File: config.mk
export PLATFORM = asap7
export DESIGN_NAME = pipeline_hazard_controller
export DESIGN_NICKNAME = d
export VERILOG_FILES = /design/src/rtl/hazard_pkg.sv /design/src/rtl/sat_counter.sv /design/src/rtl/pipeline_hazard_controller.sv
export SDC_FILE = /design/constraint.sdc
export NUM_CORES = 1
export LEC_CHECK = 0
export BUFFER_PORTS_ARGS = -buffer_cell BUFx2_ASAP7_75t_R
export CORE_MARGIN = 1
export CORE_UTILIZATION = 56
export CORNER = TC
export CTS_BUF_LIST = BUFx4_ASAP7_75t_R BUFx8_ASAP7_75t_R BUFx16f_ASAP7_75t_R
export CTS_CLUSTER_DIAMETER = 40
export DETAILED_ROUTE_END_ITERATION = 10
export PLACE_DENSITY = 0.82
export SLEW_MARGIN = 20
export SYNTH_ARGS = -nofsm -noshare
export SYNTH_HDL_FRONTEND = slang
export SYNTH_HIERARCHICAL = 1
export SYNTH_MINIMUM_KEEP_SIZE = 0
export SYNTH_SLANG_ARGS = --single-unit
File: constraint.sdc
# times in ps, capacitances in fF
create_clock -name clk -period 420 [get_ports clk]
set_input_delay 21 -clock clk [delete_from_list [all_inputs] [get_ports clk]]
set_output_delay 21 -clock clk [all_outputs]
set_load 5 [all_outputs]
File: src/rtl/hazard_pkg.sv
// Shared types for the pipeline hazard controller: FSM states, the bundle of
// pipeline-register controls with its canonical settings, and load-use detection.
package hazard_pkg;

    typedef enum logic [1:0] {
        RUN      = 2'd0,
        MEM_WAIT = 2'd1,
        ERROR    = 2'd2
    } state_e;

    typedef struct packed {
        logic pc_write;
        logic if_id_write;
        logic id_ex_write;
        logic ex_mem_write;
        logic mem_wb_write;
        logic pc_src;
        logic if_id_flush;
        logic id_ex_flush;
    } ctrl_t;

    localparam logic [4:0] X0 = 5'd0;

    localparam ctrl_t CTRL_HOLD   = 8'b00000_000;
    localparam ctrl_t CTRL_NORMAL = 8'b11111_000;
    localparam ctrl_t CTRL_FLUSH  = 8'b11111_111;
    localparam ctrl_t CTRL_STALL  = 8'b00111_001;

    // A load in EX whose result the ID instruction needs cannot be forwarded in time.
    function automatic logic detect_load_use(
        input logic       mem_read,
        input logic [4:0] rd,
        input logic [4:0] rs1,
        input logic [4:0] rs2,
        input logic       uses_rs1,
        input logic       uses_rs2
    );
        return mem_read && (rd != X0) &&
               ((uses_rs1 && (rd == rs1)) || (uses_rs2 && (rd == rs2)));
    endfunction

endpackage

File: src/rtl/sat_counter.sv
// Saturating up-counter used for the debug event counters.
module sat_counter #(
    parameter int W = 32
) (
    input  logic         clk,
    input  logic         reset,
    input  logic         inc,
    output logic [W-1:0] count
);

    logic [W-1:0] count_q;
    logic [W-1:0] count_d;

    // Next count: hold at all-ones instead of wrapping.
    always_comb begin
        count_d = count_q;
        if (inc && (count_q != {W{1'b1}})) begin
            count_d = count_q + {{(W-1){1'b0}}, 1'b1};
        end else begin
            count_d = count_q;
        end
    end

    // Count register.
    always_ff @(posedge clk or posedge reset) begin
        if (reset) begin
            count_q <= {W{1'b0}};
        end else begin
            count_q <= count_d;
        end
    end

    assign count = count_q;

endmodule

File: src/rtl/pipeline_hazard_controller.sv
// Pipeline sequencing: memory freeze, branch flush and load-use stall control,
// with a memory-wait watchdog and saturating event counters.
module pipeline_hazard_controller
    import hazard_pkg::*;
#(
    parameter int MEM_TIMEOUT = 16,
    parameter int CNT_W       = 32
) (
    input  logic             clk,
    input  logic             reset,
    input  logic [4:0]       IF_ID_RegisterRs1,
    input  logic [4:0]       IF_ID_RegisterRs2,
    input  logic             IF_ID_UsesRs1,
    input  logic             IF_ID_UsesRs2,
    input  logic             ID_EX_MemRead,
    input  logic [4:0]       ID_EX_RegisterRd,
    input  logic             EX_Branch,
    input  logic             EX_Zero,
    input  logic             EX_MEM_MemRead,
    input  logic             EX_MEM_MemWrite,
    input  logic             dmem_ready,
    output logic             PCWrite,
    output logic             IF_ID_Write,
    output logic             ID_EX_Write,
    output logic             EX_MEM_Write,
    output logic             MEM_WB_Write,
    output logic             PCSrc,
    output logic             IF_ID_Flush,
    output logic             ID_EX_Flush,
    output logic             mem_timeout_err,
    output logic [CNT_W-1:0] stall_count,
    output logic [CNT_W-1:0] flush_count,
    output logic [CNT_W-1:0] freeze_count
);

    localparam int WAIT_W = $clog2(MEM_TIMEOUT + 1);

    state_e            state_q, state_d;
    logic [WAIT_W-1:0] wait_cnt_q, wait_cnt_d, wait_cnt_inc_s;
    logic              mem_busy_s, load_use_s, taken_s, frozen_s;
    logic              stall_inc_s, flush_inc_s, freeze_inc_s;
    ctrl_t             ctrl_s, ctrl_out_s;

    // Next state, watchdog count and control bundle, in priority order.
    always_comb begin
        mem_busy_s     = (EX_MEM_MemRead | EX_MEM_MemWrite) & ~dmem_ready;
        load_use_s     = detect_load_use(ID_EX_MemRead, ID_EX_RegisterRd,
                                         IF_ID_RegisterRs1, IF_ID_RegisterRs2,
                                         IF_ID_UsesRs1, IF_ID_UsesRs2);
        taken_s        = EX_Branch & EX_Zero;
        wait_cnt_inc_s = wait_cnt_q + {{(WAIT_W-1){1'b0}}, 1'b1};
        state_d        = state_q;
        wait_cnt_d     = wait_cnt_q;
        frozen_s       = 1'b0;
        ctrl_s         = CTRL_HOLD;
        stall_inc_s    = 1'b0;
        flush_inc_s    = 1'b0;
        freeze_inc_s   = 1'b0;

        case (state_q)
            RUN: begin
                frozen_s = mem_busy_s;
                if (mem_busy_s) begin
                    state_d    = MEM_WAIT;
                    wait_cnt_d = {WAIT_W{1'b0}};
                end else begin
                    state_d = RUN;
                end
            end
            MEM_WAIT: begin
                frozen_s = ~dmem_ready;
                if (dmem_ready) begin
                    state_d = RUN;
                end else if (wait_cnt_inc_s == WAIT_W'(MEM_TIMEOUT)) begin
                    state_d    = ERROR;
                    wait_cnt_d = wait_cnt_inc_s;
                end else begin
                    wait_cnt_d = wait_cnt_inc_s;
                end
            end
            ERROR: begin
                state_d = ERROR;
            end
            default: begin
                state_d = ERROR;
            end
        endcase

        if (state_q == ERROR) begin
            ctrl_s = CTRL_HOLD;
        end else if (frozen_s) begin
            ctrl_s       = CTRL_HOLD;
            freeze_inc_s = 1'b1;
        end else if (taken_s) begin
            ctrl_s      = CTRL_FLUSH;
            flush_inc_s = 1'b1;
        end else if (load_use_s) begin
            ctrl_s      = CTRL_STALL;
            stall_inc_s = 1'b1;
        end else begin
            ctrl_s = CTRL_NORMAL;
        end
    end

    // State and watchdog registers.
    always_ff @(posedge clk or posedge reset) begin
        if (reset) begin
            state_q    <= RUN;
            wait_cnt_q <= {WAIT_W{1'b0}};
        end else begin
            state_q    <= state_d;
            wait_cnt_q <= wait_cnt_d;
        end
    end

    // Controls are forced inactive for the whole time reset is held.
    always_comb begin
        if (reset) begin
            ctrl_out_s = CTRL_HOLD;
        end else begin
            ctrl_out_s = ctrl_s;
        end
    end

    assign PCWrite         = ctrl_out_s.pc_write;
    assign IF_ID_Write     = ctrl_out_s.if_id_write;
    assign ID_EX_Write     = ctrl_out_s.id_ex_write;
    assign EX_MEM_Write    = ctrl_out_s.ex_mem_write;
    assign MEM_WB_Write    = ctrl_out_s.mem_wb_write;
    assign PCSrc           = ctrl_out_s.pc_src;
    assign IF_ID_Flush     = ctrl_out_s.if_id_flush;
    assign ID_EX_Flush     = ctrl_out_s.id_ex_flush;
    assign mem_timeout_err = ~reset & (state_q == ERROR);

    sat_counter #(.W(CNT_W)) u_stall_cnt (
        .clk(clk), .reset(reset), .inc(stall_inc_s), .count(stall_count)
    );
    sat_counter #(.W(CNT_W)) u_flush_cnt (
        .clk(clk), .reset(reset), .inc(flush_inc_s), .count(flush_count)
    );
    sat_counter #(.W(CNT_W)) u_freeze_cnt (
        .clk(clk), .reset(reset), .inc(freeze_inc_s), .count(freeze_count)
    );

endmodule

File: asap7_excerpts/config.mk
# From asap7/config.mk (excerpt)
# The design's config.mk overrides what is set with ?=.
export DONT_USE_CELLS          = *x1p*_ASAP7* *xp*_ASAP7*
export DONT_USE_CELLS          += SDF* ICG*
export IO_PLACER_H             ?= M4
export IO_PLACER_V             ?= M5
export PLACE_DENSITY ?= 0.60
export MIN_ROUTING_LAYER       ?= M2
export MIN_CLK_ROUTING_LAYER   ?= M4
export MAX_ROUTING_LAYER       ?= M7
File: asap7_excerpts/tech.lef
# From asap7/lef/asap7_tech_1x_201209.lef (excerpt)
LAYER M1
  TYPE ROUTING ;
  DIRECTION VERTICAL ;
  PITCH 0.036 ;
  WIDTH 0.018 ;
END M1
LAYER M2
  TYPE ROUTING ;
  DIRECTION HORIZONTAL ;
  WIDTH 0.018 ;
  PITCH 0.045 0.036 ;
END M2
LAYER M3
  TYPE ROUTING ;
  DIRECTION VERTICAL ;
  PITCH 0.036 ;
  WIDTH 0.018 ;
END M3
LAYER M4
  TYPE ROUTING ;
  DIRECTION HORIZONTAL ;
  PITCH 0.048 ;
  WIDTH 0.024 ;
END M4
LAYER M5
  TYPE ROUTING ;
  DIRECTION VERTICAL ;
  PITCH 0.048 ;
  WIDTH 0.024 ;
END M5
LAYER M6
  TYPE ROUTING ;
  DIRECTION HORIZONTAL ;
  PITCH 0.064 ;
  WIDTH 0.032 ;
END M6
LAYER M7
  TYPE ROUTING ;
  DIRECTION VERTICAL ;
  PITCH 0.064 ;
  WIDTH 0.032 ;
  TYPE ROUTING ;
  DIRECTION VERTICAL ;
END M7
# From asap7/lef/asap7sc7p5t_28_R_1x_220121a.lef (excerpt)
SITE asap7sc7p5t
  CLASS CORE ;
  SIZE 0.054 BY 0.270 ;
END asap7sc7p5t
File: asap7_excerpts/setRC.tcl
# From asap7/setRC.tcl (excerpt)
# Resistance in kohm and capacitance in fF, per um of wire. Final timing uses extracted values instead.
set_layer_rc -layer M2 -resistance 4.62311E-02 -capacitance 1.84542E-01
set_layer_rc -layer M3 -resistance 3.63251E-02 -capacitance 1.53955E-01
set_layer_rc -layer M4 -resistance 2.03083E-02 -capacitance 1.89434E-01
set_layer_rc -layer M5 -resistance 1.93005E-02 -capacitance 1.71593E-01
set_layer_rc -layer M6 -resistance 1.18619E-02 -capacitance 1.76146E-01
set_layer_rc -layer M7 -resistance 1.25311E-02 -capacitance 1.47030E-01
set_wire_rc -signal -resistance 3.23151E-02 -capacitance 1.73323E-01
set_wire_rc -clock -resistance 5.13971E-02 -capacitance 1.44549E-01
File: asap7_excerpts/cells.lib
/* Excerpt of the cell library that the flow read, with its values unchanged. It holds, for a
   selection of cell families, the type with the most total area after synthesis (run 1). Some cells
   of the worst setup path after layout (run 1) are included. Delay tables are given for some arcs
   of that path. Of an arc's conditions, only those that set its delay on the path are kept. Units
   and nominal conditions, the same in each file, are given once. Everything else is left out. */
/* asap7/lib/NLDM/asap7sc7p5t_INVBUF_RVT_TT_nldm_220122.lib.gz */
library (asap7sc7p5t_INVBUF_RVT_TT_nldm_211120) {
  delay_model : table_lookup;
  capacitive_load_unit (1,ff);
  leakage_power_unit : "1pW";
  time_unit : "1ps";
  voltage_unit : "1V";
  input_threshold_pct_fall : 50;
  input_threshold_pct_rise : 50;
  nom_temperature : 25;
  nom_voltage : 0.7;
  output_threshold_pct_fall : 50;
  output_threshold_pct_rise : 50;
  slew_lower_threshold_pct_fall : 10;
  slew_lower_threshold_pct_rise : 10;
  slew_upper_threshold_pct_fall : 90;
  slew_upper_threshold_pct_rise : 90;
  operating_conditions (PVT_0P7V_25C) {
    process : 1;
    temperature : 25;
    voltage : 0.7;
  }
  cell (INVx1_ASAP7_75t_R) {
    area : 0.04374;
    leakage_power () {
      value : 51.1588;
    }
    pin (Y) {
      direction : output;
      function : "!A";
    }
    pin (A) {
      direction : input;
      capacitance : 0.619928;
    }
  }
}
/* asap7/lib/NLDM/asap7sc7p5t_OA_RVT_TT_nldm_211120.lib.gz */
library (asap7sc7p5t_OA_RVT_TT_nldm_211120) {
  cell (OAI21x1_ASAP7_75t_R) {
    area : 0.11664;
    leakage_power () {
      value : 140.085;
    }
    pin (Y) {
      direction : output;
      function : "(!A1 * !A2) + (!B)";
    }
    pin (A1) {
      direction : input;
      capacitance : 1.1124;
    }
    pin (A2) {
      direction : input;
      capacitance : 0.952497;
    }
    pin (B) {
      direction : input;
      capacitance : 1.25069;
    }
  }
}
/* asap7/lib/NLDM/asap7sc7p5t_SEQ_RVT_TT_nldm_220123.lib */
library (asap7sc7p5t_SEQ_RVT_TT_nldm_220123) {
  cell (DFFASRHQNx1_ASAP7_75t_R) {
    area : 0.37908;
    leakage_power () {
      value : 288.555;
    }
    pin (QN) {
      direction : output;
      function : "IQN";
    }
    pin (CLK) {
      direction : input;
      capacitance : 0.462899;
    }
    pin (D) {
      direction : input;
      capacitance : 0.561679;
    }
    pin (RESETN) {
      direction : input;
      capacitance : 0.73979;
    }
    pin (SETN) {
      direction : input;
      capacitance : 1.07945;
    }
    ff (IQN,IQNN) {
      clear : "!SETN";
      clocked_on : "CLK";
      next_state : "!D";
      preset : "!RESETN";
    }
  }
}
/* asap7/lib/NLDM/asap7sc7p5t_SIMPLE_RVT_TT_nldm_211120.lib.gz */
library (asap7sc7p5t_SIMPLE_RVT_TT_nldm_211120) {
  lu_table_template (delay_template_7x7_x1) {
    variable_1 : input_net_transition;
    variable_2 : total_output_net_capacitance;
  }
  cell (AND2x2_ASAP7_75t_R) {
    area : 0.08748;
    pin (Y) {
      direction : output;
      function : "(A * B)";
      timing () {
        related_pin : "A";
        timing_sense : positive_unate;
        timing_type : combinational;
        cell_rise (delay_template_7x7_x1) {
          index_1 ("5, 10, 20, 40, 80, 160, 320");
          index_2 ("1.44, 2.88, 5.76, 11.52, 23.04, 46.08, 92.16");
          values ( \
            "19.6216, 23.2398, 29.5261, 41.2692, 64.2117, 109.877, 201.055", \
            "20.8447, 24.452, 30.7625, 42.4974, 65.4453, 111.108, 202.296", \
            "23.1758, 26.7769, 33.0713, 44.8158, 67.7661, 113.436, 204.627", \
            "27.0086, 30.6699, 37.0588, 48.8393, 71.7961, 117.465, 208.665", \
            "32.5151, 36.3332, 42.7729, 54.6231, 77.6868, 123.309, 214.527", \
            "39.8193, 43.8073, 50.371, 62.3047, 85.3801, 131.204, 222.435", \
            "48.5292, 52.9211, 59.8554, 71.9447, 95.0165, 140.764, 232.079" \
          );
        }
      }
    }
    pin (A) {
      direction : input;
      capacitance : 0.483326;
    }
    pin (B) {
      direction : input;
      capacitance : 0.526322;
    }
  }
  cell (OR4x1_ASAP7_75t_R) {
    area : 0.10206;
    leakage_power () {
      value : 88.8269;
    }
    pin (Y) {
      direction : output;
      function : "(A) + (B) + (C) + (D)";
    }
    pin (A) {
      direction : input;
      capacitance : 0.596175;
    }
    pin (B) {
      direction : input;
      capacitance : 0.551855;
    }
    pin (C) {
      direction : input;
      capacitance : 0.547777;
    }
    pin (D) {
      direction : input;
      capacitance : 0.567232;
    }
  }
  cell (XNOR2x1_ASAP7_75t_R) {
    area : 0.17496;
    pin (Y) {
      direction : output;
      function : "(A * B) + (!A * !B)";
      timing () {
        related_pin : "B";
        timing_sense : negative_unate;
        timing_type : combinational;
        when : "!A";
        cell_rise (delay_template_7x7_x1) {
          index_1 ("5, 10, 20, 40, 80, 160, 320");
          index_2 ("0.72, 1.44, 2.88, 5.76, 11.52, 23.04, 46.08");
          values ( \
            "10.1242, 13.0372, 18.7106, 29.9087, 52.2029, 96.7051, 185.629", \
            "11.5028, 14.4283, 20.1253, 31.3396, 53.6465, 98.1679, 187.09", \
            "13.9732, 17.0987, 22.7931, 34.0636, 56.2864, 100.843, 189.782", \
            "17.5456, 21.2578, 27.8276, 39.3566, 61.7714, 106.308, 195.071", \
            "22.6463, 27.2954, 35.4204, 49.0913, 72.5696, 117.026, 205.935", \
            "29.7782, 35.7739, 46.3517, 62.8965, 91.4017, 138.868, 228.032", \
            "40.2889, 48.3615, 61.8133, 83.3648, 118.986, 176.064, 270.828" \
          );
        }
      }
    }
    pin (A) {
      direction : input;
      capacitance : 1.51956;
    }
    pin (B) {
      direction : input;
      capacitance : 1.51635;
    }
  }
  cell (XNOR2x2_ASAP7_75t_R) {
    area : 0.16038;
    leakage_power () {
      value : 236.537;
    }
    pin (Y) {
      direction : output;
      function : "(A * B) + (!A * !B)";
    }
    pin (A) {
      direction : input;
      capacitance : 0.972655;
    }
    pin (B) {
      direction : input;
      capacitance : 0.940348;
    }
  }
}
# Word-level counts from Yosys, hierarchy flattened
# Index checks and enable logic that the tools add are counted.
classes:
  n_addsub: 4
  eq_ne: 11
  n_mux: 22
  bitwise_logic: 6
  reduce_logical: 12
op_table:
  columns: ["operator", "n"]
  rows:
  - ["32-bit by 1-bit adder with 32-bit output (second input constant)", 3]
  - ["32-bit != test (second input constant)", 3]
  - ["8-bit 2-to-1 mux", 5]
  - ["5-bit == test", 2]
  - ["1-bit 2-to-1 mux", 10]
  - ["5-bit 2-to-1 mux", 2]
  - ["5-bit one-hot mux with 2 select lines", 1]
  - ["1-bit logical AND", 7]
  - ["5-bit by 1-bit adder with 5-bit output (second input constant)", 1]
  - ["5-bit == test (second input constant)", 1]
  - ["5-bit nonzero test", 1]
  - ["2-bit 2-to-1 mux", 2]
  - ["2-bit != test (second input constant)", 2]
  - ["2-bit one-hot mux with 2 select lines", 1]
  - ["1-bit bitwise AND", 3]
  - ["3-bit != test (second input constant)", 1]
  - ["3-bit AND reduction", 1]
  - ["2-bit by 1-bit == test with 1-bit output (second input constant)", 1]
  - ["2-bit == test (second input constant)", 1]
  - ["2-bit logical NOT", 1]
  - ["1-bit inverter", 2]
  - ["1-bit one-hot mux with 2 select lines", 1]
  - ["2-bit nonzero test", 1]
  - ["1-bit logical OR", 1]
  - ["1-bit bitwise OR", 1]
word_totals:
  register_bits: 103
  inputBits: 25
  elab_cells: 60

# Depth between registers and ports, before layout
# Gate-level depths: netlist (run 1).
logic_depth:
  depth_word: 9
  depth_mapped: 10
  ltp_nobuf: 10

# Modules after synthesis
# Netlist (run 1), hierarchy kept.
modules_own_cells:
  columns: ["mod", "instances", "cells_each", "area_per_inst_um2"]
  rows:
  - ["sat_counter", 3, 165, 25.048]
  - ["pipeline_hazard_controller", 1, 72, 9.419]

# Worst setup path before layout (run 1)
# No wires, ideal clock.
synth_path:
  kind: "reg-to-reg"
  startpoint: "register state_q[1]"
  endpoint: "register u_stall_cnt.count_q[29] (netlist: u_stall_cnt/count[29])"
  setup_time_ps: 27.9
  t_arrival_ps: 344.6
  required_time_ps: 392.1
  path_slack_ps: 47.5
  path_stages_with_launch: 11
  period_less_slack_ps: 372.5
  cell_sequence: "DFFASRHQNx1 -> INVx4 -> AO211x2 -> AND2x2 -> AND4x2 -> INVx1 -> OR3x1 -> OR3x1 -> OR3x1 -> OR2x2 -> XNOR2x1"
synth_via:
  elab_chain_cells: 5
  word_cells_on_any_way: 7
  cone_classes: "eq/ne (2); mux (3); reduce/logical (2)"
synth_rtl:
  columns: ["element", "line", "rtl"]
  rows:
  - ["from (decl)", "pipeline_hazard_controller.sv:38", "state_e state_q, state_d;"]
  - ["from (signal assigned)", "pipeline_hazard_controller.sv:111", "state_q <= state_d;"]
  - ["2-bit by 1-bit == test with 1-bit output / 2-bit logical NOT (equally long branches)", "pipeline_hazard_controller.sv:60", "case (state_q)"]
  - ["1-bit one-hot mux with 2 select lines", "pipeline_hazard_controller.sv:60", null]
  - ["1-bit 2-to-1 mux", "pipeline_hazard_controller.sv:91", "end else if (frozen_s) begin"]
  - ["1-bit 2-to-1 mux *", "pipeline_hazard_controller.sv:89", "if (state_q == ERROR) begin"]
  - ["named net stall_inc_s", "pipeline_hazard_controller.sv:41", "logic stall_inc_s, flush_inc_s, freeze_inc_s;"]
  - ["1-bit logical AND *", "sat_counter.sv:17", "if (inc && (count_q != {W{1'b1}})) begin"]
  - ["to (signal assigned)", "sat_counter.sv:27", "count_q <= {W{1'b0}};"]
  - ["to (signal assigned)", "sat_counter.sv:29", "count_q <= count_d;"]
  - ["to (decl)", "sat_counter.sv:11", "logic [W-1:0] count_q;"]
# The timed path passes the listed nets; every way through them passes the cells marked *.
# A chain may end at the register's enable or synchronous reset.

# Worst setup path in the final report (run 1)
layout_path:
  startpoint: "register state_q[0]"
  endpoint: "register u_stall_cnt.count_q[29] (netlist: u_stall_cnt/count[29])"
# Same word-level chain as after synthesis.

# Cells and area after synthesis (run 1), for the excerpt's cell types
synth_cells_by_type:
  columns: ["cell", "n", "total_area_um2"]
  rows:
  - ["DFFASRHQNx1", 103, 39.045]
  - ["XNOR2x2", 79, 12.670]
  - ["OR4x1", 66, 6.736]
  - ["INVx1", 113, 4.943]
  - ["OAI21x1", 18, 2.100]
  - ["XNOR2x1", 9, 1.575]
  - ["AND2x2", 16, 1.400]
  - ["other types (25)", 163, 16.096]
  - ["all cells", 567, 84.564]

# Worst setup path after layout (run 1), arc by arc
# Extracted parasitics: loads include the wires, and delays are computed at the effective capacitance, not at the whole load.
layout_path_start:
  kind: "reg-to-reg"
  launch_clock_arrival_ps: 65.5
layout_arcs:
  columns: ["cell", "pins", "edges", "input_wire_delay_ps", "input_transition_ps", "fanout", "load_cap_fF", "cell_delay_ps"]
  rows:
  - ["DFFASRHQNx1", "CLK -> QN", "rise -> rise", 0.0, 28.2, 5, 3.93, 77.4]
  - ["AO211x2", "A1 -> Y", "rise -> rise", 0.2, 49.4, 8, 6.53, 52.3]
  - ["AND2x2", "A -> Y", "rise -> rise", 0.4, 35.9, 1, 0.62, 24.1]
  - ["AND4x2", "B -> Y", "rise -> rise", 0.0, 9.5, 3, 3.40, 41.2]
  - ["INVx1", "A -> Y", "rise -> fall", 0.2, 26.0, 1, 0.75, 11.2]
  - ["OR3x1", "A -> Y", "fall -> fall", 0.1, 11.6, 2, 1.98, 33.0]
  - ["OR3x1", "C -> Y", "fall -> fall", 0.2, 21.8, 3, 2.30, 38.6]
  - ["OR3x1", "C -> Y", "fall -> fall", 0.1, 23.4, 2, 1.53, 35.7]
  - ["OR2x2", "B -> Y", "fall -> fall", 0.1, 17.9, 1, 1.55, 26.9]
  - ["XNOR2x1", "B -> Y", "fall -> rise", 0.1, 12.2, 1, 0.59, 11.5]
layout_capture:
  t_arrival_ps: 418.9
  required_time_ps: 468.0
  path_slack_ps: 49.0

==> summary.txt, run 1 <==
Logic synthesis
  – Top cells by area, synth: DFFASRHQNx1, XNOR2x2, OR4x1
  – Synth async-reset ratio: 100%
  – Mapped Area: 84.6 sq um
  – Top-count cell post-synth: INVx1
  – Synth Register Bits: 103
  – Most frequent cells after synthesis: INVx1, DFFASRHQNx1, XNOR2x2
  – Area leader, netlist: DFFASRHQNx1
  – Avg Cell Area, Syn: between 0.1 and 0.15 sq um
  – Sequential fraction of the synthesis area: a little under half
  – Post-synth cell types: 32
  – Yosys top cell area share: 46.2%
  – Syn Inst Count: 567
  – Top FF cell, synth: DFFASRHQNx1
  – Synth Warn #: 35

Setup path
  – FF-to-FF setup slack: approximately 49 ps
  – Worst-path fanout max: 8
  – Crit path to: u_stall_cnt/count[29]
  – Reg2Reg Depth: 9
  – Type of element launching the critical path: register
  – R2r startpoint: state_q[0]
  – WP data required: 468 ps
  – CP startpoint: state_q[0]
  – WS Path Type: register to register
  – WP data arrival: 419 ps
  – Worst Setup End Kind: register
  – FF-to-FF End: u_stall_cnt/count[29]

Pwr
  – PwrDens: approximately 3600 mW/mm^2
  – Leakage power: ~0.085 uW
  – VDD IR max: around 2.2 mV

Drt
  – Initial DRC Count: ~130
  – Antenna viol nets, final: 0
  – Detailed Routing Iterations Pass 1: 3
  – Via Count: around 6000
  – DRC: 0
  – Routed WL: 1680 um
  – WL/cell: roughly 1.9 um
  – Vias per cell: 6.69

Floorplanning
  – Area of the die: 204 sq um
  – # rows: 45
  – Die height: around 14 um
  – Die W: about 14 um
  – Initial core utilization: 56.8%
  – Core footprint: 149 sq um
  – IO Count: 130

Placed design
  – Port bufs: 129
  – Placer Congestion: between 0.5 and 0.6
  – Post-placement cell count: 883
  – DP Area: about 100 sq um
  – DP HPWL: 1350 um

STA
  – Fmax: 2700 MHz
  – Worst Max-Slew Pin Slew: 107 ps
  – Endpoints failing setup: 0
  – Crit share post-route: 88.3%
  – Slew Limit Headroom: 66.7%
  – RSZ-0062 raised after global routing: false
  – Setup TNS: 0 ps
  – Slew Limit Fails: 0
  – Minimum clock period: 371 ps
  – Final hold violations: 0
  – Final setup skew: approximately 5 ps

Global routing
  – Vias in the first global route: 5686
  – Largest net degree at the start of global routing: 33
  – Gr usage total: 10.1%
  – First-pass GRT wire length: 2730 um
  – Gr ovfl total: 0

Finish
  – Layout Nets: 833
  – Layout area overhead: 21.6%
  – ANT cells: 0
  – Fin cells: around 900
  – Final-layout fill cell count: about 750
  – Finished Cell Area: 103 sq um
  – Share of layout cells above drive strength 1: 36.4%

Job
  – Max cap viols: 0

Clock tree
  – Post CTS Setup Buffer Count: 0
  – CTS tree: done
  – Skew-Pair Late Insertion Delay: 67 ps
  – CTS clock-pin slew for the worst setup and hold paths: between 20 and 30 ps
  – Post-cts sizing count: 0
  – Clock Tree Root: BUFx4
  – CTS sink cnt: 103
  – CTS Buffer Depth: 2
  – TritonCTS Buffers: 9
  – Hold Buf Count CTS: 4
  – CTS H-tree depth: 3

Outcome
  – Status: finished clean

Hold path
  – HP Class: input pin to async pin
cell type report:
class,instances,area [sq um],share of cell area (%)
multi-input combinational,335,39.3,38.2
sequential,103,39.0,38.0
timing repair buffer,141,10.6,10.3
inverter,115,5.09,4.95
tie,103,4.51,4.38
tap,90,2.62,2.55
clock buffer,11,1.20,1.16
clock inverter,5,0.394,0.383
layout by cell type, fill, tap and decap left out, types with 5 or more instances in the layout:
master         n
BUFx2        133
INVx1        113
DFFASRHQNx1  103
TIEHIx1      103
XNOR2x2       79
OR4x1         66
OR3x1         43
OR2x2         24
OAI21x1       18
AND2x2        16
NOR2x1        15
NAND2x1       11
BUFx4         10
OR5x1          9
XNOR2x1        9
AND3x1         8
AO21x1         7
NAND2x2        6
OA21x2         5
registers in the layout (all words and copies together) (netlist names):
signal and cells:
wait_cnt_q 5, state_q 2, u_freeze_cnt/count 32, u_flush_cnt/count 32, u_stall_cnt/count 32
metrics by stage:
| step | hold slack [ps] | util, % | setup WS (ps) | total power, uW |
|---|---|---|---|---|
| 2_1_floorplan | 19.9 | - | 47.5 | 213 |
| 3_3_place_gp | 50.1 | 67.4 | 57.3 | 221 |
| 3_5_place_dp | 52.4 | 67.8 | 51.9 | 223 |
| 4_1_cts | 8.74 | 69.0 | 50.7 | 371 |
| 5_1_grt | 9.86 | 69.0 | 38.6 | 381 |
| 6_report | 8.18 | 69.0 | 49.0 | 370 |
power by group:
part           total, uW  internal [uW]  switching, uW
clock                153           56.0           96.8
combinational       30.3           10.9           19.4
sequential           187            186          0.843
worst min path at each step:
| stage | startpoint | to | slack (ps) | cells after the start |
|---|---|---|---|---|
| finish | reset | u_flush_cnt/count[25] | 8 | 4 |
| floorplan | reset | state_q[0] | 20 | 1 |
| CTS | reset | u_flush_cnt/count[25] | 9 | 4 |
| global route | reset | u_flush_cnt/count[25] | 10 | 4 |
| global placement | reset | wait_cnt_q[2] | 50 | 2 |
| detailed placement | reset | wait_cnt_q[1] | 52 | 2 |
cells by family after synthesis:
group	after synthesis	share of synthesized area, %
AND/OR/NAND/NOR	210	24.3
flip-flops	103	46.2
other	4	0.207
AO/OA/AOI/OAI	37	5.34
XOR/XNOR	88	16.8
buffers and inverters	125	7.14
critical path: stages (launching register included):
cell and delay, ps:
DFFASRHQNx1 77, AO211x2 52, AND2x2 24, AND4x2 41, INVx1 11, OR3x1 33, OR3x1 39, OR3x1 36
OR2x2 27, XNOR2x1 12
per-layer routing:
layer | global-route usage (%) | wire length [um] | share of wire [%] | vias up
M6 | 0 | 0 | 0 | 0
M5 | 3.45 | 69 | 4.1 | 0
M1 | - | - | - | 2218
M3 | 20.0 | 830 | 50 | 427
M7 | 0 | 0 | 0 | -
M4 | 2.62 | 183 | 11 | 86
M2 | 23.3 | 591 | 35 | 3308
Note: power is estimated with default switching activity, not from simulation.
==> run 2, diff against run 1 <==
--- a/config.mk
+++ b/config.mk
@@ -16,6 +16,4 @@
 export SLEW_MARGIN = 20
 export SYNTH_ARGS = -nofsm -noshare
 export SYNTH_HDL_FRONTEND = slang
-export SYNTH_HIERARCHICAL = 1
-export SYNTH_MINIMUM_KEEP_SIZE = 0
 export SYNTH_SLANG_ARGS = --single-unit
==> summary.txt, run 2 <==
Logic synthesis
  – Sequential fraction of the synthesis area: 48.3% (+2.1 points)
  – Syn Inst Count: 529 (-6.7%)
  – Avg Cell Area, Syn: 0.153 sq um (+2.5%)
  – Top FF cell, synth: DFFASRHQNx1
  – Synth Register Bits: 103 (unchanged)
  – Synth Warn #: 1 (-97%)
  – Synth async-reset ratio: 100% (unchanged)
  – Post-synth cell types: 27 (-16%)
  – Area leader, netlist: DFFASRHQNx1
  – Most frequent cells after synthesis: DFFASRHQNx1, INVx1, XNOR2x2
  – Yosys top cell area share: 48.3% (+2.1 points)
  – Mapped Area: 80.8 sq um (-4.4%)
  – Top cells by area, synth: DFFASRHQNx1, XNOR2x2, OR3x1

Drt
  – Antenna viol nets, final: 0 (unchanged)
  – Detailed Routing Iterations Pass 1: 3 (unchanged)
  – Wire length on M3: 746 um (-10%)
  – M4 WL: 171 um (-6.6%)
  – WL/cell: 1.80 um (-3.1%)
  – Via Count: 5716 (-5.3%)
  – Routed WL: 1540 um (-7.8%)
  – Initial DRC Count: 138 (+5.3%)
  – M2 Wirelength: 550 um (-6.9%)
  – DRC: 0 (unchanged)
  – Vias per cell: 6.65 (-0.50%)

Global routing
  – Gr usage total: 9.81% (-0.25 points)
  – Gr ovfl total: 0 (unchanged)
  – First-pass GRT wire length: 2530 um (-7.4%)
  – Vias in the first global route: 5453 (-4.1%)
  – Largest net degree at the start of global routing: 56 (+70%)

Finish
  – Fin cells: 859 (-4.9%)
  – ANT cells: 0 (unchanged)
  – Most common cell after layout, fill and taps aside: BUFx2
  – Share of layout cells above drive strength 1: 35.1% (-1.3 points)
  – Layout area overhead: 22.0%
  – Most frequent cells in the layout: BUFx2, DFFASRHQNx1, TIEHIx1
  – Layout Nets: 791 (-5.0%)

Placed design
  – Post-placement cell count: 841 (-4.8%)
  – Placer Congestion: 0.555 (-2.8%)
  – DP HPWL: 1180 um (-12%)
  – Port bufs: 129 (unchanged)

Floorplanning
  – Core footprint: 142 sq um (-4.4%)
  – Die height: 14.0 um (-1.9%)
  – # rows: 44 (-2.2%)
  – IO Count: 130 (unchanged)
  – Initial core utilization: 56.8% (about the same)
  – Area of the die: 196 sq um (-3.8%)
  – Die W: 14.0 um (-1.9%)

STA
  – Final hold violations: 0 (unchanged)
  – Slew Limit Fails: 0 (unchanged)
  – Endpoints failing setup: 0 (unchanged)
  – Fmax: 2500 MHz (-7.4%)
  – Minimum clock period: 401 ps (+29.8 ps)
  – Final setup skew: 5.54 ps (+0.498 ps)
  – RSZ-0062 raised after global routing: false
  – Worst Max-Slew Pin Slew: 179 ps (+72.2 ps)
  – Crit share post-route: 95.4% (+7.1 points)
  – Slew Limit Headroom: 44.1% (-23 points)
  – Setup TNS: 0 ps (unchanged)

Clock tree
  – CTS tree: done
  – CTS Buffer Depth: 2 (unchanged)
  – Skew-Pair Late Insertion Delay: 68 ps (about the same)
  – CTS sink cnt: 103 (unchanged)
  – Post-cts sizing count: 0 (unchanged)
  – TritonCTS Buffers: 9 (unchanged)
  – CTS H-tree depth: 3 (unchanged)
  – Clock Tree Root: BUFx4
  – CTS clock-pin slew for the worst setup and hold paths: 30 ps (about the same)

Setup path
  – Crit path largest cell delay: 75 ps (-3 ps)
  – FF-to-FF setup slack: 19 ps (-30 ps)
  – WP data required: 472 ps (+4 ps)
  – Type of element launching the critical path: register
  – Worst Setup End Kind: register
  – Worst path bufs/invs: 0 (-1)
  – Worst-path fanout max: 5 (-3)
  – WP data arrival: 452 ps (+33 ps)
  – WS Path Type: register to register
  – Crit path top cell by count: OR5x1
  – Critical path depth: 6 (-3)
  – Top Family by Delay on Critical Path: simple AND/OR/NAND/NOR gates
  – CP cell instances: OR5x1, OR5x1, OR3x1, OR5x1, OR4x1, XNOR2x1
  – Reg2Reg Depth: 6 (-3)
  – Crit path max-delay cell type: DFFASRHQNx1

Pwr
  – Leakage power: 0.0752 uW (-12%)
  – VDD IR max: 1.62 mV (-26%)
  – PwrDens: 4250 mW/mm^2 (+18%)

Job
  – Max cap viols: 0 (unchanged)

Outcome
  – Status: finished clean

Hold path
  – HP Class: input pin to async pin
==> run 2: changes by cell type after synthesis, moves of 4 or more <==
cell	change
AND2x2	-4
AND3x1	-5
XNOR2x1	-7
INVx1	-10
OA21x2	+5
OR4x1	-25
OR3x1	+9
OR5x1	+13
BUFx2	+4
NAND2x2	-6
OR2x2	-11
OAI21x1	-4
==> run 2: power breakdown <==
part | total [uW] | internal (uW) | switching (uW)
Combinational | 52.4 | 19.3 | 33.0
Sequential | 212 | 205 | 6.71
Clock | 156 | 59.8 | 96.0
==> run 2: cell families after synthesis <==
logic type                count (synthesis)  share of synthesized area, %
other                                     1                        0.0541
xor gates and xnor gates                 84                          16.7
and+or+nand+nor                         187                          22.6
DFF                                     103                          48.3
AOI/OAI and AO/OA                        40                          5.79
buffers and inverters                   114                          6.56
==> run 2: layout make-up <==
cell class | instances | area [sq um]
clock buffer | 11 | 1.27
clock inverter | 5 | 0.379
sequential | 103 | 39.0
tap | 88 | 2.57
tie | 103 | 4.51
fill | 692 | 43.8
multi-input combinational | 311 | 36.5
inverter | 103 | 4.53
timing repair buffer | 135 | 9.90
==> run 2: what timing repair did <==
item                       4_1_cts  5_1_grt
setup endpoints to repair        0        0
hold endpoints to repair        49        0
hold buffers                     2        0
setup buffers                    0        0
==> run 2: per-layer routing <==
metal / vias up / part of all wire (%) / GRT usage [%]
M1: 2114 / - / -
M3: 389 / 48 / 19.6
M7: - / 0 / 0
M4: 87 / 11 / 3.03
M2: 3126 / 36 / 21.7
M5: 0 / 4.9 / 3.88
M6: 0 / 0 / 0
==> run 2: path summary, 6_finish.rpt <==
path,from,end
worst max-delay path,u_freeze_cnt.count[2],u_freeze_cnt.count[29]
worst min-delay path,reset,wait_cnt_q[2]
worst max register to register,u_freeze_cnt.count[2],u_freeze_cnt.count[29]
worst min register to register,state_q[1],state_q[1]
max in group asynchronous,reset,u_freeze_cnt.count[15]
min in group clk,dmem_ready,state_q[0]
==> run 2: per-stage QoR <==
step                      instance area, sq um  util (%)  power, uW  hold WS, ps  setup slack [ps]
after floorplan                           85.3         -        256         45.7              32.5
after global placement                    96.9      68.0        269         55.5              34.9
after detailed placement                  96.9      68.0        270         55.7              24.3
after CTS                                 98.6      69.3        422         4.28              23.8
after global routing                      98.6      69.3        434         1.96              12.8
final                                     98.6      69.3        420         4.99              19.3
==> run 2: tightest hold or removal path, delay by kind of cell <==
kind | cells | cell delay, ps
buffers and inverters | 3 | 90
==> run 3, diff against run 2 <==
--- a/config.mk
+++ b/config.mk
@@ -5,14 +5,14 @@
 export SDC_FILE = /design/constraint.sdc
 export NUM_CORES = 1
 export LEC_CHECK = 0
-export BUFFER_PORTS_ARGS = -buffer_cell BUFx2_ASAP7_75t_R
-export CORE_MARGIN = 1
-export CORE_UTILIZATION = 56
+export CORE_MARGIN = 0.5
+export CORE_UTILIZATION = 61
 export CORNER = TC
 export CTS_BUF_LIST = BUFx4_ASAP7_75t_R BUFx8_ASAP7_75t_R BUFx16f_ASAP7_75t_R
 export CTS_CLUSTER_DIAMETER = 40
 export DETAILED_ROUTE_END_ITERATION = 10
-export PLACE_DENSITY = 0.82
+export DONT_BUFFER_PORTS = 1
+export PLACE_DENSITY = 0.79
 export SLEW_MARGIN = 20
 export SYNTH_ARGS = -nofsm -noshare
 export SYNTH_HDL_FRONTEND = slang
==> summary.txt, run 3 (same netlist as run 2, synthesis figures left out) <==
Drt
  – Antenna viol nets, final: 0 (unchanged)
  – M2 Wirelength: 473 um (-14%)
  – Routed WL: 1400 um (-9.3%)
  – Via Count: 5194 (-9.1%)
  – M4 WL: 142 um (-17%)
  – DRC: 0 (unchanged)
  – Detailed Routing Iterations Pass 1: 4 (+1)
  – Initial DRC Count: 102 (-26%)
  – WL/cell: 1.92 um (+6.6%)
  – Wire length on M3: 708 um (-5.1%)
  – Vias per cell: 7.11 (+6.8%)

Global routing
  – Largest net degree at the start of global routing: 74 (+32%)
  – Gr ovfl total: 0 (unchanged)
  – Vias in the first global route: 4909 (-10%)
  – First-pass GRT wire length: 2290 um (-9.3%)
  – Gr usage total: 11.5% (+1.7 points)

Floorplanning
  – Die height: 12.5 um (-11%)
  – Area of the die: 157 sq um (-20%)
  – Initial core utilization: 62.3% (+5.5 points)
  – IO Count: 130 (unchanged)
  – # rows: 42 (-4.5%)
  – Die W: 12.5 um (-11%)
  – Core footprint: 130 sq um (-8.8%)

Finish
  – Layout Nets: 667 (-16%)
  – Final-layout fill cell count: 625 (-9.7%)
  – Layout area overhead: 10.6%
  – Most frequent cells in the layout: DFFASRHQNx1, TIEHIx1, INVx1
  – Share of layout cells above drive strength 1: 22.7% (-12 points)
  – ANT cells: 0 (unchanged)

Clock tree
  – CTS Buffer Depth: 2 (unchanged)
  – Clock Tree Root: BUFx4
  – CTS clock-pin slew for the worst setup and hold paths: 29 ps (about the same)
  – CTS H-tree depth: 3 (unchanged)
  – Skew-Pair Late Insertion Delay: 67 ps (about the same)
  – Post CTS Setup Buffer Count: 0 (unchanged)
  – CTS sink cnt: 103 (unchanged)
  – TritonCTS Buffers: 9 (unchanged)
  – CTS tree: done

Setup path
  – Worst-path fanout max: 9 (+4)
  – Crit path top cell by count: OR5x1
  – WP data arrival: 443 ps (-9 ps)
  – WS Path Type: register to register
  – Crit path max-delay cell type: DFFASRHQNx1
  – Worst Setup End Kind: register
  – Crit path largest cell delay: 74 ps (about the same)
  – CP cell instances: OR5x1, OR5x1, OR5x1, NAND2x1, NOR3x1, XNOR2x2
  – WP data required: 470 ps (about the same)
  – Type of element launching the critical path: register

STA
  – RSZ-0062 raised after global routing: false
  – Final setup skew: 5.05 ps (-0.490 ps)
  – Setup TNS: 0 ps (unchanged)
  – Slew Limit Headroom: 30.8% (-13 points)
  – Minimum clock period: 393 ps (-7.88 ps)
  – Slew Limit Fails: 0 (unchanged)
  – Endpoints failing setup: 0 (unchanged)
  – Hold WS: 1.51 ps (-3.48 ps)
  – Final hold violations: 0 (unchanged)
  – Crit share post-route: 93.5% (-1.9 points)
  – Worst Max-Slew Pin Slew: 222 ps (+42.7 ps)
  – Fmax: 2550 MHz (+2.0%)

Pwr
  – NetSw: 136 uW (about the same)
  – Sequential share of power: 52.9% (+2.5 points)
  – Internal: 264 uW (-7.0%)
  – Leakage power: 0.0615 uW (-18%)
  – Clk network pwr share: 36.6% (-0.5 points)
  – VDD IR max: 1.95 mV (+21%)
  – PwrDens: 4470 mW/mm^2 (+5.1%)
  – Combinational Power Share: 10.6% (-1.9 points)
  – Sw Share: 33.9% (+1.6 points)

Placed design
  – Port bufs: 0 (-100%)
  – Placer Congestion: 0.557 (+0.36%)
  – DP HPWL: 1070 um (-9.9%)

Hold path
  – HP Class: input pin to async pin

Outcome
  – Status: finished clean

Job
  – Max cap viols: 0 (unchanged)
-- run 3: cell count changes in the layout (fill, tap and decap cells not counted) --
cell and change:
INVx3 -2, BUFx8 -2, INVx6 +1, INVx2 +1
BUFx2 -128, BUFx3 +4, INVx4 +2
-- run 3: worst paths after layout --
| check | from | to | slack, ps | cells after the start |
|---|---|---|---|---|
| setup reg to reg | u_freeze_cnt.count[2] | u_freeze_cnt.count[17] | 27 | 6 |
| setup / recovery | u_freeze_cnt.count[2] | u_freeze_cnt.count[17] | 27 | 6 |
| min in group clk | dmem_ready | state_q[0] | 8 | 4 |
| hold reg to reg | state_q[1] | state_q[1] | 55 | 1 |
| hold / removal | reset | u_flush_cnt.count[14] | 2 | 3 |
| max in group asynchronous | reset | u_stall_cnt.count[2] | 347 | 3 |
-- run 3: final cells by class --
| class | instances | area, sq um | share of cell area, % |
|---|---|---|---|
| flip-flops and latches | 103 | 39.0 | 43.7 |
| clock buffers | 9 | 0.919 | 1.03 |
| multi-input cells | 311 | 36.5 | 40.8 |
| inverters | 103 | 4.53 | 5.07 |
| tie cells | 103 | 4.51 | 5.04 |
| clock inverters | 7 | 0.583 | 0.652 |
| well taps | 84 | 2.45 | 2.74 |
| repair buffers | 11 | 0.919 | 1.03 |
-- run 3: layer usage --
metal	vias up	GRT usage [%]	share of wire [%]
M7	-	0	0
M3	376	23.2	51
M1	1866	-	-
M5	0	4.12	5.5
M6	0	0	0
M2	2855	26.0	34
M4	97	3.42	10
-- run 3: critical path: cells and delay by family (launching register included) --
family	cells	cell delay [ps]
xor gates and xnor gates	1	34
DFF	1	74
and+or+nand+nor	5	267
-- run 3: power groups by stage --
| stage | clock [uW] | sequential (uW) | combinational (uW) |
|---|---|---|---|
| 4_1_cts | 149 | 211 | 42.1 |
| 3_3_place_gp | 0 | 218 | 40.9 |
| 6_report | 146 | 211 | 42.3 |
| 3_5_place_dp | 0 | 218 | 41.3 |
| 5_1_grt | 157 | 212 | 44.7 |
| 2_1_floorplan | 0 | 217 | 38.5 |
-- run 3: what timing repair did --
item / in CTS / in global routing
setup endpoints to repair: 0 / 0
resized for setup: 0 / 0
hold buffers: 3 / 0
endpoints found under the hold margin: 37 / 0
-- run 3: per-stage QoR --
| stage | instances | instance area [sq um] | util [%] | worst slack [ps] | total power (uW) |
|---|---|---|---|---|---|
| after floorplan | 631 | 85.3 | - | 32.5 | 256 |
| after global placement | 712 | 87.7 | 67.5 | 44.9 | 259 |
| after detailed placement | 712 | 87.7 | 67.5 | 32.7 | 259 |
| after CTS | 731 | 89.4 | 68.9 | 26.6 | 402 |
| after global routing | 731 | 89.4 | 68.9 | 15.1 | 413 |
| final | 731 | 89.4 | 68.9 | 27.2 | 400 |
